### src/rtl/snax_periph_pkg.sv
// Shared register map indices and job FSM state encoding for the SNAX peripheral register file.
package snax_periph_pkg;

    localparam int unsigned RegTrigger = 0;
    localparam int unsigned RegStatus  = 1;
    localparam int unsigned RegPerf    = 2;
    localparam int unsigned RegCfgBase = 3;

    typedef enum logic [1:0] {
        StIdle,
        StStart,
        StRun
    } job_state_e;

endpackage

### src/rtl/hwpe_ctrl_intf_periph.sv
// Peripheral target bus: single-cycle grant request channel plus registered read response.
interface hwpe_ctrl_intf_periph #(
    parameter int unsigned IdWidth = 5
);

    logic               req;
    logic               gnt;
    logic [31:0]        add;
    logic               wen;
    logic [3:0]         be;
    logic [31:0]        data;
    logic [IdWidth-1:0] id;
    logic [31:0]        r_data;
    logic               r_valid;
    logic [IdWidth-1:0] r_id;

    modport master (
        output req, add, wen, be, data, id,
        input  gnt, r_data, r_valid, r_id
    );

    modport slave (
        input  req, add, wen, be, data, id,
        output gnt, r_data, r_valid, r_id
    );

endinterface

### src/rtl/snax_periph_job_fsm.sv
// Job sequencer (IDLE -> START -> RUN -> IDLE), sticky done flag and optional cycle counter.
// The counter exists only when SNAX_PERIPH_PERF_CNT_EN is defined; otherwise perf_o is 0.
module snax_periph_job_fsm
    import snax_periph_pkg::*;
(
    input  logic        clk_i,
    input  logic        rst_ni,
    input  logic        trigger_i,
    input  logic        done_i,
    input  logic        status_rd_i,
    output logic        start_o,
    output logic        busy_o,
    output logic        evt_o,
    output logic        done_o,
    output logic [31:0] perf_o
);

    job_state_e state_q;
    logic       start_q, busy_q, evt_q, done_q;

    always_ff @(posedge clk_i or negedge rst_ni) begin
        if (!rst_ni) begin
            state_q <= StIdle;
            start_q <= 1'b0;
            busy_q  <= 1'b0;
            evt_q   <= 1'b0;
            done_q  <= 1'b0;
        end else begin
            start_q <= 1'b0;
            evt_q   <= 1'b0;
            // A completion landing on the same edge as a STATUS read wins.
            if (status_rd_i) done_q <= 1'b0;
            unique case (state_q)
                StIdle: begin
                    if (trigger_i) begin
                        state_q <= StStart;
                        start_q <= 1'b1;
                        busy_q  <= 1'b1;
                    end
                end
                StStart: state_q <= StRun;
                StRun: begin
                    if (done_i) begin
                        state_q <= StIdle;
                        busy_q  <= 1'b0;
                        evt_q   <= 1'b1;
                        done_q  <= 1'b1;
                    end
                end
                default: state_q <= StIdle;
            endcase
        end
    end

    assign start_o = start_q;
    assign busy_o  = busy_q;
    assign evt_o   = evt_q;
    assign done_o  = done_q;

`ifdef SNAX_PERIPH_PERF_CNT_EN
    logic [31:0] perf_q;

    always_ff @(posedge clk_i or negedge rst_ni) begin
        if (!rst_ni) begin
            perf_q <= '0;
        end else if (state_q == StStart) begin
            perf_q <= '0;
        end else if (state_q == StRun) begin
            perf_q <= perf_q + 32'd1;
        end
    end

    assign perf_o = perf_q;
`else
    assign perf_o = '0;
`endif

endmodule

### src/rtl/snax_periph_regfile.sv
// Memory-mapped control registers for a SNAX accelerator: TRIGGER, STATUS, PERF and CFG words.
// Optional feature macro: SNAX_PERIPH_PERF_CNT_EN (enables the PERF cycle counter).
module snax_periph_regfile
    import snax_periph_pkg::*;
#(
    parameter int unsigned NumRegs   = 8,
    parameter int unsigned DataWidth = 32
) (
    input  logic                              clk_i,
    input  logic                              rst_ni,
    hwpe_ctrl_intf_periph.slave               periph,
    output logic [NumRegs-4:0][DataWidth-1:0] cfg_o,
    output logic                              start_o,
    input  logic                              done_i,
    output logic                              busy_o,
    output logic                              evt_o
);

    localparam int unsigned IdxW   = $clog2(NumRegs);
    localparam int unsigned NumCfg = NumRegs - RegCfgBase;

    logic [IdxW-1:0]                   idx;
    logic                              in_range, rd, wr;
    logic                              trigger, status_rd, cfg_we, done;
    logic [31:0]                       perf;
    logic [DataWidth-1:0]              rdata;
    logic [NumCfg-1:0][DataWidth-1:0]  cfg_q;
    logic                              unused_addr;

    assign unused_addr = ^periph.add[1:0];

    // Range check uses the full word address so aliases above NumRegs never hit a register.
    assign idx       = periph.add[2 +: IdxW];
    assign in_range  = periph.add[31:2] < 30'(NumRegs);
    assign rd        = periph.req & periph.wen;
    assign wr        = periph.req & ~periph.wen & in_range;
    assign trigger   = wr & (idx == IdxW'(RegTrigger)) & periph.be[0] & periph.data[0];
    assign status_rd = rd & in_range & (idx == IdxW'(RegStatus));
    assign cfg_we    = wr & ~busy_o;

    assign periph.gnt = periph.req;

    snax_periph_job_fsm u_job_fsm (
        .clk_i       (clk_i),
        .rst_ni      (rst_ni),
        .trigger_i   (trigger),
        .done_i      (done_i),
        .status_rd_i (status_rd),
        .start_o     (start_o),
        .busy_o      (busy_o),
        .evt_o       (evt_o),
        .done_o      (done),
        .perf_o      (perf)
    );

    always_ff @(posedge clk_i or negedge rst_ni) begin
        if (!rst_ni) begin
            cfg_q <= '0;
        end else begin
            for (int i = 0; i < NumCfg; i++) begin
                if (cfg_we && idx == IdxW'(i + RegCfgBase)) begin
                    for (int b = 0; b < DataWidth / 8; b++) begin
                        if (periph.be[b]) cfg_q[i][8*b +: 8] <= periph.data[8*b +: 8];
                    end
                end
            end
        end
    end

    assign cfg_o = cfg_q;

    always_comb begin
        rdata = '0;
        if (in_range) begin
            if (idx == IdxW'(RegStatus)) begin
                rdata = {{(DataWidth-2){1'b0}}, done, busy_o};
            end else if (idx == IdxW'(RegPerf)) begin
                rdata = perf;
            end
            for (int i = 0; i < NumCfg; i++) begin
                if (idx == IdxW'(i + RegCfgBase)) rdata = cfg_q[i];
            end
        end
    end

    always_ff @(posedge clk_i or negedge rst_ni) begin
        if (!rst_ni) begin
            periph.r_valid <= 1'b0;
            periph.r_data  <= '0;
            periph.r_id    <= '0;
        end else begin
            periph.r_valid <= rd;
            if (rd) begin
                periph.r_data <= rdata;
                periph.r_id   <= periph.id;
            end
        end
    end

endmodule

### src/flat_wrapper.sv
// flat-port wrapper written by rule: the top's interface ports become plain ports
module snax_periph_regfile_flat import snax_periph_pkg::*;
#(
    parameter int unsigned NumRegs   = 8,
    parameter int unsigned DataWidth = 32
)
  (clk_i, rst_ni, cfg_o, start_o, done_i, busy_o, evt_o, periph_req, periph_add, periph_wen, periph_be, periph_data, periph_id, periph_gnt, periph_r_data, periph_r_valid, periph_r_id);
  hwpe_ctrl_intf_periph #(.IdWidth(5)) periph_i ();
  input  logic clk_i;
  input  logic rst_ni;
  output logic [NumRegs-4:0][DataWidth-1:0] cfg_o;
  output logic start_o;
  input  logic done_i;
  output logic busy_o;
  output logic evt_o;
  input wire logic [$bits(periph_i.req)-1:0] periph_req;
  input wire logic [$bits(periph_i.add)-1:0] periph_add;
  input wire logic [$bits(periph_i.wen)-1:0] periph_wen;
  input wire logic [$bits(periph_i.be)-1:0] periph_be;
  input wire logic [$bits(periph_i.data)-1:0] periph_data;
  input wire logic [$bits(periph_i.id)-1:0] periph_id;
  output wire logic [$bits(periph_i.gnt)-1:0] periph_gnt;
  output wire logic [$bits(periph_i.r_data)-1:0] periph_r_data;
  output wire logic [$bits(periph_i.r_valid)-1:0] periph_r_valid;
  output wire logic [$bits(periph_i.r_id)-1:0] periph_r_id;
  assign periph_i.req = periph_req;
  assign periph_i.add = periph_add;
  assign periph_i.wen = periph_wen;
  assign periph_i.be = periph_be;
  assign periph_i.data = periph_data;
  assign periph_i.id = periph_id;
  assign periph_gnt = periph_i.gnt;
  assign periph_r_data = periph_i.r_data;
  assign periph_r_valid = periph_i.r_valid;
  assign periph_r_id = periph_i.r_id;
  snax_periph_regfile #(.NumRegs(NumRegs), .DataWidth(DataWidth)) u_core (.clk_i(clk_i), .rst_ni(rst_ni), .periph(periph_i), .cfg_o(cfg_o), .start_o(start_o), .done_i(done_i), .busy_o(busy_o), .evt_o(evt_o));
endmodule
### config.mk
export PLATFORM = ihp-sg13g2
export DESIGN_NAME = snax_periph_regfile_flat
export DESIGN_NICKNAME = d
export VERILOG_FILES = /design/src/rtl/snax_periph_pkg.sv /design/src/rtl/hwpe_ctrl_intf_periph.sv /design/src/rtl/snax_periph_job_fsm.sv /design/src/rtl/snax_periph_regfile.sv /design/src/flat_wrapper.sv
export SDC_FILE = /design/constraint.sdc
export NUM_CORES = 1
export LEC_CHECK = 0
export BUFFER_PORTS_ARGS = -buffer_cell sg13g2_buf_4
export CAP_MARGIN = 15
export CORE_MARGIN = 30
export CORE_UTILIZATION = 57
export CTS_CLUSTER_SIZE = 6
export DETAILED_ROUTE_END_ITERATION = 10
export HOLD_SLACK_MARGIN = 0.15
export PLACE_DENSITY = 0.95
export SKIP_CTS_REPAIR_TIMING = 1
export SLEW_MARGIN = 25
export SYNTH_ARGS = -nofsm -noshare
export SYNTH_HDL_FRONTEND = slang
export SYNTH_SLANG_ARGS = --single-unit
### constraint.sdc
create_clock -name clk_i -period 2.8 [get_ports clk_i]
set_clock_uncertainty 0.2 [all_clocks]
set_input_delay 0.14 -clock clk_i [delete_from_list [all_inputs] [get_ports clk_i]]
set_output_delay 0.14 -clock clk_i [all_outputs]
set_load 0.02 [all_outputs]
After elaboration in Yosys (flattened, before gate mapping)
Index checks and enable logic that the tools add are counted.
W data, S select, Z words.
- order comparisons: 1
- equal/unequal tests: 10
- mux-type cells: 20
- bitwise operators: 11
- reduce and logical (&&, ||, !) cells: 30
- operators with widths (cell ; count):
    $mux W32 ; 6
    $reduce_and A2 Y1 ; 21
    $lt A30 B4 Y1 const B ; 1
    $eq A3 B3 Y1 const B ; 4
    $and A1 B1 Y1 ; 9
    $mux W1 ; 9
    $mux W2 ; 3
    $pmux W2 S3 ; 1
    $logic_and A1 B1 Y1 ; 5
    $eq A3 B1 Y1 const B ; 1
    $eq A3 B2 Y1 const B ; 1
    $logic_not A3 Y1 ; 1
    $reduce_and A3 Y1 ; 1
    $eq A2 B1 Y1 const B ; 1
    $eq A2 B2 Y1 const B ; 1
    $logic_not A2 Y1 ; 1
    $ne A2 B1 Y1 const B ; 1
    $ne A2 B2 Y1 const B ; 1
    $not A1 Y1 ; 2
    $pmux W1 S2 ; 1
    $reduce_bool A2 Y1 ; 1
- bits in registers: 204
- input port bits: 78
- output and inout bits: 202
- logic and storage cells: 100

Longest topological paths before layout
Gate-level depths: netlist of run 1.
- depth in word-level cells: 8
- mapped depth: 8

By module
From an unflattened synthesis of run 1, not the netlist that was laid out.
- cell total of the unflattened synthesis: 819
- area, all modules: 18551.7 um^2
- by module, submodules not included (module ; instances ; cells an instance ; area an instance (um^2) ; seq. area each (um^2)):
    snax_periph_regfile ; 1 ; 766 ; 17896.7 ; 9699.8
    snax_periph_job_fsm ; 1 ; 53 ; 655.0 ; 293.9

Worst setup path after synthesis of run 1
OpenSTA, ideal clock, no wires.
- path kind: input to register
- start point: in periph_add[11]
- end point: reg u_core.cfg_q, in the netlist u_core.cfg_o[100]
- library setup time: 0.122 ns
- arrival: 1.065 ns
- data required time: 2.478 ns
- setup slack: 1.413 ns
- stages on the path: 7
- buffers on the path: 2
- cell sequence: nor4_2 -> nand4_1 -> nor2_2 -> buf_8 -> and3_2 -> buf_8 -> mux2_1
- cells in the longest elaborated chain, start to end: 5
- RTL lines (what ; RTL line ; source):
    from (decl) ; flat_wrapper.sv:17 ; input wire logic [$bits(periph_i.add)-1:0] periph_add;
    $lt A30 B4 Y1 ; snax_periph_regfile.sv:34 ; assign in_range = periph.add[31:2] < 30'(NumRegs);
    $and A1 B1 Y1 ; snax_periph_regfile.sv:36 ; assign wr = periph.req & ~periph.wen & in_range;
    $and A1 B1 Y1 ; snax_periph_regfile.sv:39 ; assign cfg_we = wr & ~busy_o;
    $logic_and A1 B1 Y1 ; snax_periph_regfile.sv:61 ; if (cfg_we && idx == IdxW'(i + RegCfgBase)) begin
    $reduce_and A2 Y1 (no line) ; n/a ;
    to (signal, indexed assignment) ; snax_periph_regfile.sv:63 ; if (periph.be[b]) cfg_q[i][8*b +: 8] <= periph.data[8*b +: 8];
    to (decl) ; snax_periph_regfile.sv:27 ; logic [NumCfg-1:0][DataWidth-1:0] cfg_q;
Every way passes these cells.
A chain may end at the register's enable or synchronous reset.

Worst setup path after layout of run 1
- start point: in periph_add[4]
- end point: reg u_core.cfg_q, in the netlist u_core.cfg_o[51]
- cells in the longest elaborated chain, start to end: 5
- RTL lines (what ; RTL line):
    $lt A30 B4 Y1 ; snax_periph_regfile.sv:34
    $and A1 B1 Y1 ; snax_periph_regfile.sv:36
    $and A1 B1 Y1 ; snax_periph_regfile.sv:39
    $logic_and A1 B1 Y1 * ; snax_periph_regfile.sv:61
    $reduce_and A2 Y1 (no line) * ; n/a
Every way passes the cells marked *; elsewhere a longest branch is shown, timed or not.

==> results of run 1 <==
[placed cells by master (no fill, tap or decap), drive strengths merged, types with 4 or more instances in the layout]
master	instances
nor4	8
a21oi	10
and3	22
nor2b	17
inv	34
a22oi	69
buf	402
dfrbpq	204
nand2	31
mux4	4
o21ai	30
mux2	204
dlygate4sd3	104
nand2b	11
[layout make-up]
type                            instances  area (um^2)
Clock buffer                           49         2027
Fill cell                             804         4772
Inverter                               34        190.5
Multi-Input combinational cell        424         6049
Sequential cell                       204         9994
Timing Repair Buffer                  457         6280
[synth_stat cells, types with 3 or more instances]
cell,count,area (um^2)
a21oi_1,10,90.72
a22oi_1,69,748.6
and3_1,7,88.91
and3_2,15,190.5
buf_1,26,188.7
buf_2,5,45.36
buf_4,4,58.06
buf_8,22,518.9
dfrbpq_1,204,9994
inv_1,33,179.6
mux2_1,204,3701
mux4_1,4,152.4
nand2_1,30,217.7
nand2b_1,11,99.79
nand3b_1,3,38.10
nor2b_1,17,154.2
nor3_1,3,27.22
nor4_1,4,43.55
nor4_2,4,87.09
o21ai_1,30,272.2
[worst min path at each step]
stage / start / end / slack, ns / depth (start not counted)
after floorplan: done_i / u_core.u_job_fsm.state_q[1] / 0.02 / 1
after global placement: u_core.periph.r_data[0] / u_core.periph.r_data[0] / 0.07 / 2
after detailed placement: u_core.periph.r_data[7] / u_core.periph.r_data[7] / 0.08 / 2
after CTS: done_i / u_core.u_job_fsm.state_q[1] / -0.21 / 2
after global routing: u_core.cfg_o[25] / u_core.cfg_o[25] / 0.15 / 1
final: u_core.periph.r_data[24] / u_core.periph.r_data[24] / 0.13 / 1
[state kept, by name (all words and copies together) (netlist names)]
| register | flops |
|---|---|
| u_core.cfg_o | 160 |
| u_core.periph.r_data | 32 |
| u_core.periph.r_id | 5 |
| u_core.periph.r_valid | 1 |
| u_core.u_job_fsm.busy_o | 1 |
| u_core.u_job_fsm.done_o | 1 |
| u_core.u_job_fsm.evt_o | 1 |
| u_core.u_job_fsm.start_o | 1 |
| u_core.u_job_fsm.state_q | 2 |
[power by group through the flow]
stage / Clock (W) / Combinational [W] / Sequential [W]
6_report: 0.00331 / 0.000303 / 0.00397
2_1_floorplan: 0 / 0.0000689 / 0.00400
5_1_grt: 0.00340 / 0.000320 / 0.00396
3_3_place_gp: 0 / 0.000235 / 0.00399
3_5_place_dp: 0 / 0.000240 / 0.00399
4_1_cts: 0.00326 / 0.000245 / 0.00396
[per-stage QoR]
step	hold WS [ns]	total power, W	instances	utilization (%)	cell area (um^2)
global placement	0.07436	0.004228	1015	71.01	20810
global route	0.1496	0.007689	1168	83.72	24540
finish	0.1278	0.007576	1168	83.72	24540
CTS	-0.2128	0.007471	1064	77.93	22840
detailed placement	0.07841	0.004235	1015	71.01	20810
floorplan	0.02101	0.004071	719	-	17040
[kinds of logic (layout without fill, tap and decap cells)]
family                 count (synthesis)  after routing
AO/OA/AOI/OAI                        112            112
AND/OR/NAND/NOR                      104            104
multiplexers                         208            208
flip-flops                           204            204
buffers and inverters                 91            540
[routing by layer]
| layer | routed length [um] | track usage (%) | vias to the layer above |
|---|---|---|---|
| Metal3 | 22920 | 18.27 | 447 |
| Metal2 | 28080 | 28.70 | 4085 |
| Metal5 | 14 | 0 | - |
| Metal1 | - | - | 3657 |
| Metal4 | 3772 | 0.2881 | 4 |
[critical path, stage by stage]
cell and delay (ns):
dlygate4sd3_1 0.36, buf_4 0.13, buf_1 0.12, nor2b_1 0.12, nand2b_1 0.13, nor3_1 0.35, and3_2 0.35, mux2_1 0.20
dlygate4sd3_1 0.40
==> summary.md, run 1 <==
| Metric | Value |
|---|---|
| I/O pin cnt | 280 |
| CP Launch Type | primary input |
| CP Data Required Time | between 2 and 3 ns |
| Post-Syn Area | about 0.017 mm^2 |
| Final nets | 1242 |
| Final Setup Violations | 0 |
| R2R setup slack | 0.74 ns |
| Mean Syn Cell Area | between 20 and 25 um^2 |
| Worst min-delay path class | reg -> reg |
| Post-place setup slack | 0.8309 ns |
| Int Power | approximately 0.0064 W |
| CORE AREA | just under 0.03 mm^2 |
| CP arrival | 2.31 ns |
| Worst-Margin Slew | ~0.5 ns |
| Die height | 232.9 um |
| Antenna viol nets, final | 0 |
| Ant. Diodes | 0 |
| Max Clk Rate | 0.4279 GHz |
| Psw | 0.001172 W |
| XOR/XNOR share of the synthesized area | 0% |
| Pwr Density | slightly above 300 mW/mm^2 |
| CTS H-Tree Depth | 3 |
| P_leak | ~600 nW |
| Grt total ovfl | 0 |
| Via density | roughly 7 |
| Die ar. | roughly 0.054 mm^2 |
| Synth warn | 1 |
| Final Critical Period | roughly 2.3 ns |
| Synth Net Count | 797 |
| Setup TNS | 0 ns |
| RSZ-0062 raised after global routing | false |
| Final wirelength | 54.78 mm |
| Sequential element share of the synthesized area | 58.64% |
| Clock Power Share | 43.7% |
| FF-to-FF End | u_core.cfg_o[51] |
| Critical path type | in -> reg |
| Tcrit/Tclk final | between 80% and 90% |
| VDD IR max | roughly 6 mV |
| Cell Rows | 45 |
| DP HPWL | 35.91 mm |
| TritonCTS Buffers | 43 |
| Worst Setup EP | u_core.cfg_o[51] |
| Clock Tree Root | buf_8 |
| TritonRoute pass-1 iters | 5 |
| Simple-Gate Fraction of Synth Area | 6.101% |
| Vias in the first global route | 7442 |
| R2R depth | 6 |
| Part of the power in registers | 52.3% |
| Combinational power share | 4.0% |
| Initial drt markers | 661 |
| Ys flop type | dfrbpq_1 |
| Max-fanout violation count | 0 |
| Worst-Skew Late Latency | 0.30 ns |
| Synthesized flop and latch total | 204 |
| Slew headroom | 79.60% |
| Placer congestion estimate | 0.6068 |
| # port buffers | roughly 280 |
| Post-Syn Instances | 719 |
| CP startpoint | periph_add[4] |
| DR DRC count | 0 |
| Compound-cell area share of the yosys netlist | a little under 7% |
| Well tap count | 0 |
| Worst Setup Slack, final | 0.4631 ns |
| P&R area growth vs syn | 43.98% |
| Critical R2R Launch | u_core.u_job_fsm.busy_o |
| Largest net degree at the start of global routing | 9 |
| Outcome | complete, no violations |
| WL/cell | 46.90 um |
| CTS Buffer Depth | 3 |
| Die width | about 230 um |
| Crit end category | flip-flop |
| CTS tree | done |
| Clock sinks | around 200 |
| Max-Cap Viols | 0 |
| Initial Utilization | about three fifths |
| Max FO, Critical Path | 8 |
| Sw frac | about 15% |
| Synth cell types | 30 |
| Clk pin slew, worst setup/hold paths | approximately 0.02 ns |
| Total GRT Usage | 11.53% |
| Share of cells above drive strength 1 | 29.97% |
| First-pass GRT wire length | 68.44 mm |
| Final slew viol count | 0 |
| Hold Vio Cnt, Final | 0 |
| Vias | 8193 |
| Largest family of logic cells by synthesized area | multiplexers |
| Mux cell area share after synthesis | between 20% and 30% |
| Initial antenna violation count | 0 |
(Power assumes the default switching activity.)
==> inputs of run 2 (changes only) <==
--- a/config.mk
+++ b/config.mk
@@ -8,11 +8,11 @@
 export BUFFER_PORTS_ARGS = -buffer_cell sg13g2_buf_4
 export CAP_MARGIN = 15
 export CORE_MARGIN = 30
-export CORE_UTILIZATION = 57
+export CORE_UTILIZATION = 53
 export CTS_CLUSTER_SIZE = 6
 export DETAILED_ROUTE_END_ITERATION = 10
 export HOLD_SLACK_MARGIN = 0.15
-export PLACE_DENSITY = 0.95
+export PLACE_DENSITY = 0.91
 export SKIP_CTS_REPAIR_TIMING = 1
 export SLEW_MARGIN = 25
 export SYNTH_ARGS = -nofsm -noshare
==> constraint.sdc (replaced) <==
create_clock -name clk_i -period 2.2 [get_ports clk_i]
set_clock_uncertainty 0.2 [all_clocks]
set_input_delay 0.11 -clock clk_i [delete_from_list [all_inputs] [get_ports clk_i]]
set_output_delay 0.11 -clock clk_i [all_outputs]
set_load 0.02 [all_outputs]
==> run 2 against run 1 <==
  * Non-clock buffer count grew 16
  * Final cell count grew 1.4%
  * Critical path type unchanged
  * First-iteration DRC count shrank 17%
  * Via count shrank 3.1%
  * Routed wire length shrank 4.7%
  * Clock power grew 27%
  * Critical path depth shrank 1
  * Sequential cell count is the same
==> summary.md, run 2 (synthesis gave the netlist of run 1 again) <==
| Metric | Value |
|---|---|
| Outcome | complete, no violations (unchanged) |
| Post-Place Cells | 1018 (was 1015) |
| P&R area growth vs syn | 45.32% (was 43.98%) |
| Worst-Margin Slew | 0.4739 ns (was 0.5115 ns) |
| Die width | 239.3 um (was 232.9 um) |
| Antenna viol nets, final | 0 (unchanged) |
| Clk pin slew, worst setup/hold paths | 0.02 ns (about the same) |
| CP arrival | 2.01 ns (was 2.31 ns) |
| Setup TNS | 0 ns (unchanged) |
| Hold Crit Depth | 2 (was 1) |
| Max reg flops | 160 (unchanged) |
| FF-to-FF End | u_core.cfg_o[20] (was u_core.cfg_o[51]) |
| CTS H-Tree Depth | 3 (unchanged) |
| Busiest grt layer | Metal2 (unchanged) |
| Via density | 6.708 (was 7.015) |
| Total GRT Usage | 10.53% (was 11.53%) |
| Vias in the first global route | 7324 (was 7442) |
| CTS Buffer Depth | 3 (unchanged) |
| CP startpoint | periph_add[4] (unchanged) |
| CP Launch Type | primary input (unchanged) |
| CORE AREA | 0.03181 mm^2 (was 0.02931 mm^2) |
| Worst min-delay path class | reg -> reg (unchanged) |
| # port buffers | 277 (unchanged) |
| Clock sinks | 204 (unchanged) |
| Initial Utilization | 53.59% (was 58.15%) |
| Placer congestion estimate | 0.6151 (was 0.6068) |
| VDD IR max | 5.238 mV (was 5.906 mV) |
| Share of cells above drive strength 1 | 29.56% (was 29.97%) |
| Die ar. | 0.05728 mm^2 (was 0.05425 mm^2) |
| Final wirelength | 52.23 mm (was 54.78 mm) |
| Final slew viol count | 0 (unchanged) |
| Most frequent cells in the layout | 277 x buf_4, 204 x mux2_1, 204 x dfrbpq_1 (was 278 x buf_4, 204 x mux2_1, 204 x dfrbpq_1) |
| R2R setup slack | 0.19 ns (was 0.74 ns) |
| TritonRoute pass-1 iters | 5 (unchanged) |
| Largest net degree at the start of global routing | 9 (unchanged) |
| Routed length on Metal2 | 27.16 mm (was 28.08 mm) |
| Total Power | 0.009645 W (was 0.007576 W) |
| R2R depth | 4 (was 6) |
| Ant. Diodes | 0 (unchanged) |
| Tcrit/Tclk final | 92.19% |
| WL/cell | 44.12 um (was 46.90 um) |
| Placed Area | 0.02083 mm^2 (was 0.02081 mm^2) |
| Grt total ovfl | 0 (unchanged) |
| Critical R2R Launch | u_core.u_job_fsm.busy_o (unchanged) |
| Worst-Skew Late Latency | 0.30 ns (about the same) |
| Fin area | 0.02477 mm^2 (was 0.02454 mm^2) |
| Initial antenna violation count | 0 (unchanged) |
| First-pass GRT wire length | 66.02 mm (was 68.44 mm) |
| Well tap count | 0 (unchanged) |
| Final Critical Period | 2.028 ns |
| Initial drt markers | 549 (was 661) |
| I/O pin cnt | 280 (unchanged) |
| Vias | 7942 (was 8193) |
| Max-Cap Viols | 0 (unchanged) |
| Metal2 usage | 26.16% (was 28.70%) |
| WL Metal4 | 2.712 mm (was 3.772 mm) |
| Worst Setup EP | u_core.periph.r_data[31] (was u_core.cfg_o[51]) |
| Worst path depth | 8 (was 9) |
| Slew headroom | 81.10% (was 79.60%) |
| Leading cell type in the layout, fill and taps excluded | buf_4 (unchanged) |
| Metal4 usage | 0% (was 0.2881%) |
| DP HPWL | 36.37 mm (was 35.91 mm) |
| Final nets | 1258 (was 1242) |
| CTS tree | done (unchanged) |
| Pwr Density | 389.4 mW/mm^2 (was 308.7 mW/mm^2) |
| Max Clk Rate | 0.4930 GHz |
| Cell Rows | 47 (was 45) |
| Critical path's largest stage delay | 0.44 ns (was 0.40 ns) |
| P_leak | 733.8 nW (was 595.9 nW) |
| Slowest CP cell | nor2b_1 (was dlygate4sd3_1) |
| DR DRC count | 0 (unchanged) |
| Max FO, Critical Path | 7 (was 8) |
| Post-layout util | 77.87% (was 83.72%) |
| Final Setup Violations | 0 (unchanged) |
| Grt Metal3 use | 16.90% (was 18.27%) |
| Routed Metal3 length | 22.31 mm (was 22.92 mm) |
| Max-fanout violation count | 0 (unchanged) |
| Hold Vio Cnt, Final | 0 (unchanged) |
| Buf/Inv on CP | 5 (was 4) |
| CP Data Required Time | 2.18 ns (was 2.77 ns) |
| TritonCTS Buffers | 43 (unchanged) |
| Non-Filler Instances | 1184 (was 1168) |
| RSZ-0062 raised after global routing | false (unchanged) |
| Top Family by Delay on Critical Path | buffers and inverters (unchanged) |
| Ordered list of cells on the worst path | buf_4 > buf_1 > nor2b_1 > buf_1 > a22oi_1 > dlygate4sd3_1 > o21ai_1 > dlygate4sd3_1 (was dlygate4sd3_1 > buf_4 > buf_1 > nor2b_1 > nand2b_1 > nor3_1 > and3_2 > mux2_1 > dlygate4sd3_1) |
| Critical path type | in -> reg (unchanged) |
| Die height | 239.3 um (was 232.9 um) |
| Fillers | 1038 (was 804) |
| Crit end category | flip-flop (unchanged) |
| Clock Tree Root | buf_8 (unchanged) |
run 2: cell count changes in the layout (fill, tap and decap cells not counted), sizes merged:
cell / before / now
buf: 402 / 405
dlygate4sd3: 104 / 117
run 2: cell type report:
class	count	area, um^2	share of cell area, %
flip-flops and latches	204	9994	40.35
repair buffers	473	6508	26.28
multi-input cells	424	6049	24.42
inverters	34	190.5	0.7692
clock buffers	49	2027	8.183
run 2: worst min-delay path by stage:
stage,start,to,slack [ns]
floorplan,done_i,u_core.u_job_fsm.state_q[1],-0.009
global placement,done_i,u_core.u_job_fsm.state_q[1],0.07
detailed placement,u_core.periph.r_data[1],u_core.periph.r_data[1],0.08
CTS,done_i,u_core.u_job_fsm.state_q[1],-0.23
global route,u_core.periph.r_data[13],u_core.periph.r_data[13],0.14
finish,u_core.periph.r_data[13],u_core.periph.r_data[13],0.12
run 2: where the power goes:
| group | total [W] | internal (W) | switching [W] |
|---|---|---|---|
| Clock | 0.00421 | 0.00293 | 0.00128 |
| Sequential | 0.00504 | 0.00504 | 0.00000563 |
| Combinational | 0.000391 | 0.000194 | 0.000197 |
| Total | 0.00964 | 0.00816 | 0.00149 |
run 2: stage by stage:
stage                     worst slack [ns]  hold WS (ns)
after floorplan                     0.8429     -0.008988
after global placement              0.3789       0.07123
after detailed placement            0.3028       0.08072
after CTS                           0.5525       -0.2309
after global routing               0.08786        0.1404
final                               0.1718        0.1222
run 2: worst min-delay path: stages (launching register included):
cell and delay, ns:
dfrbpq_1 0.18, nand2_1 0.05, o21ai_1 0.05
run 2: layer usage:
| metal | share of wire [%] | vias up |
|---|---|---|
| Metal5 | 0.10 | - |
| Metal4 | 5.2 | 4 |
| Metal3 | 43 | 352 |
| Metal2 | 52 | 3889 |
| Metal1 | - | 3697 |
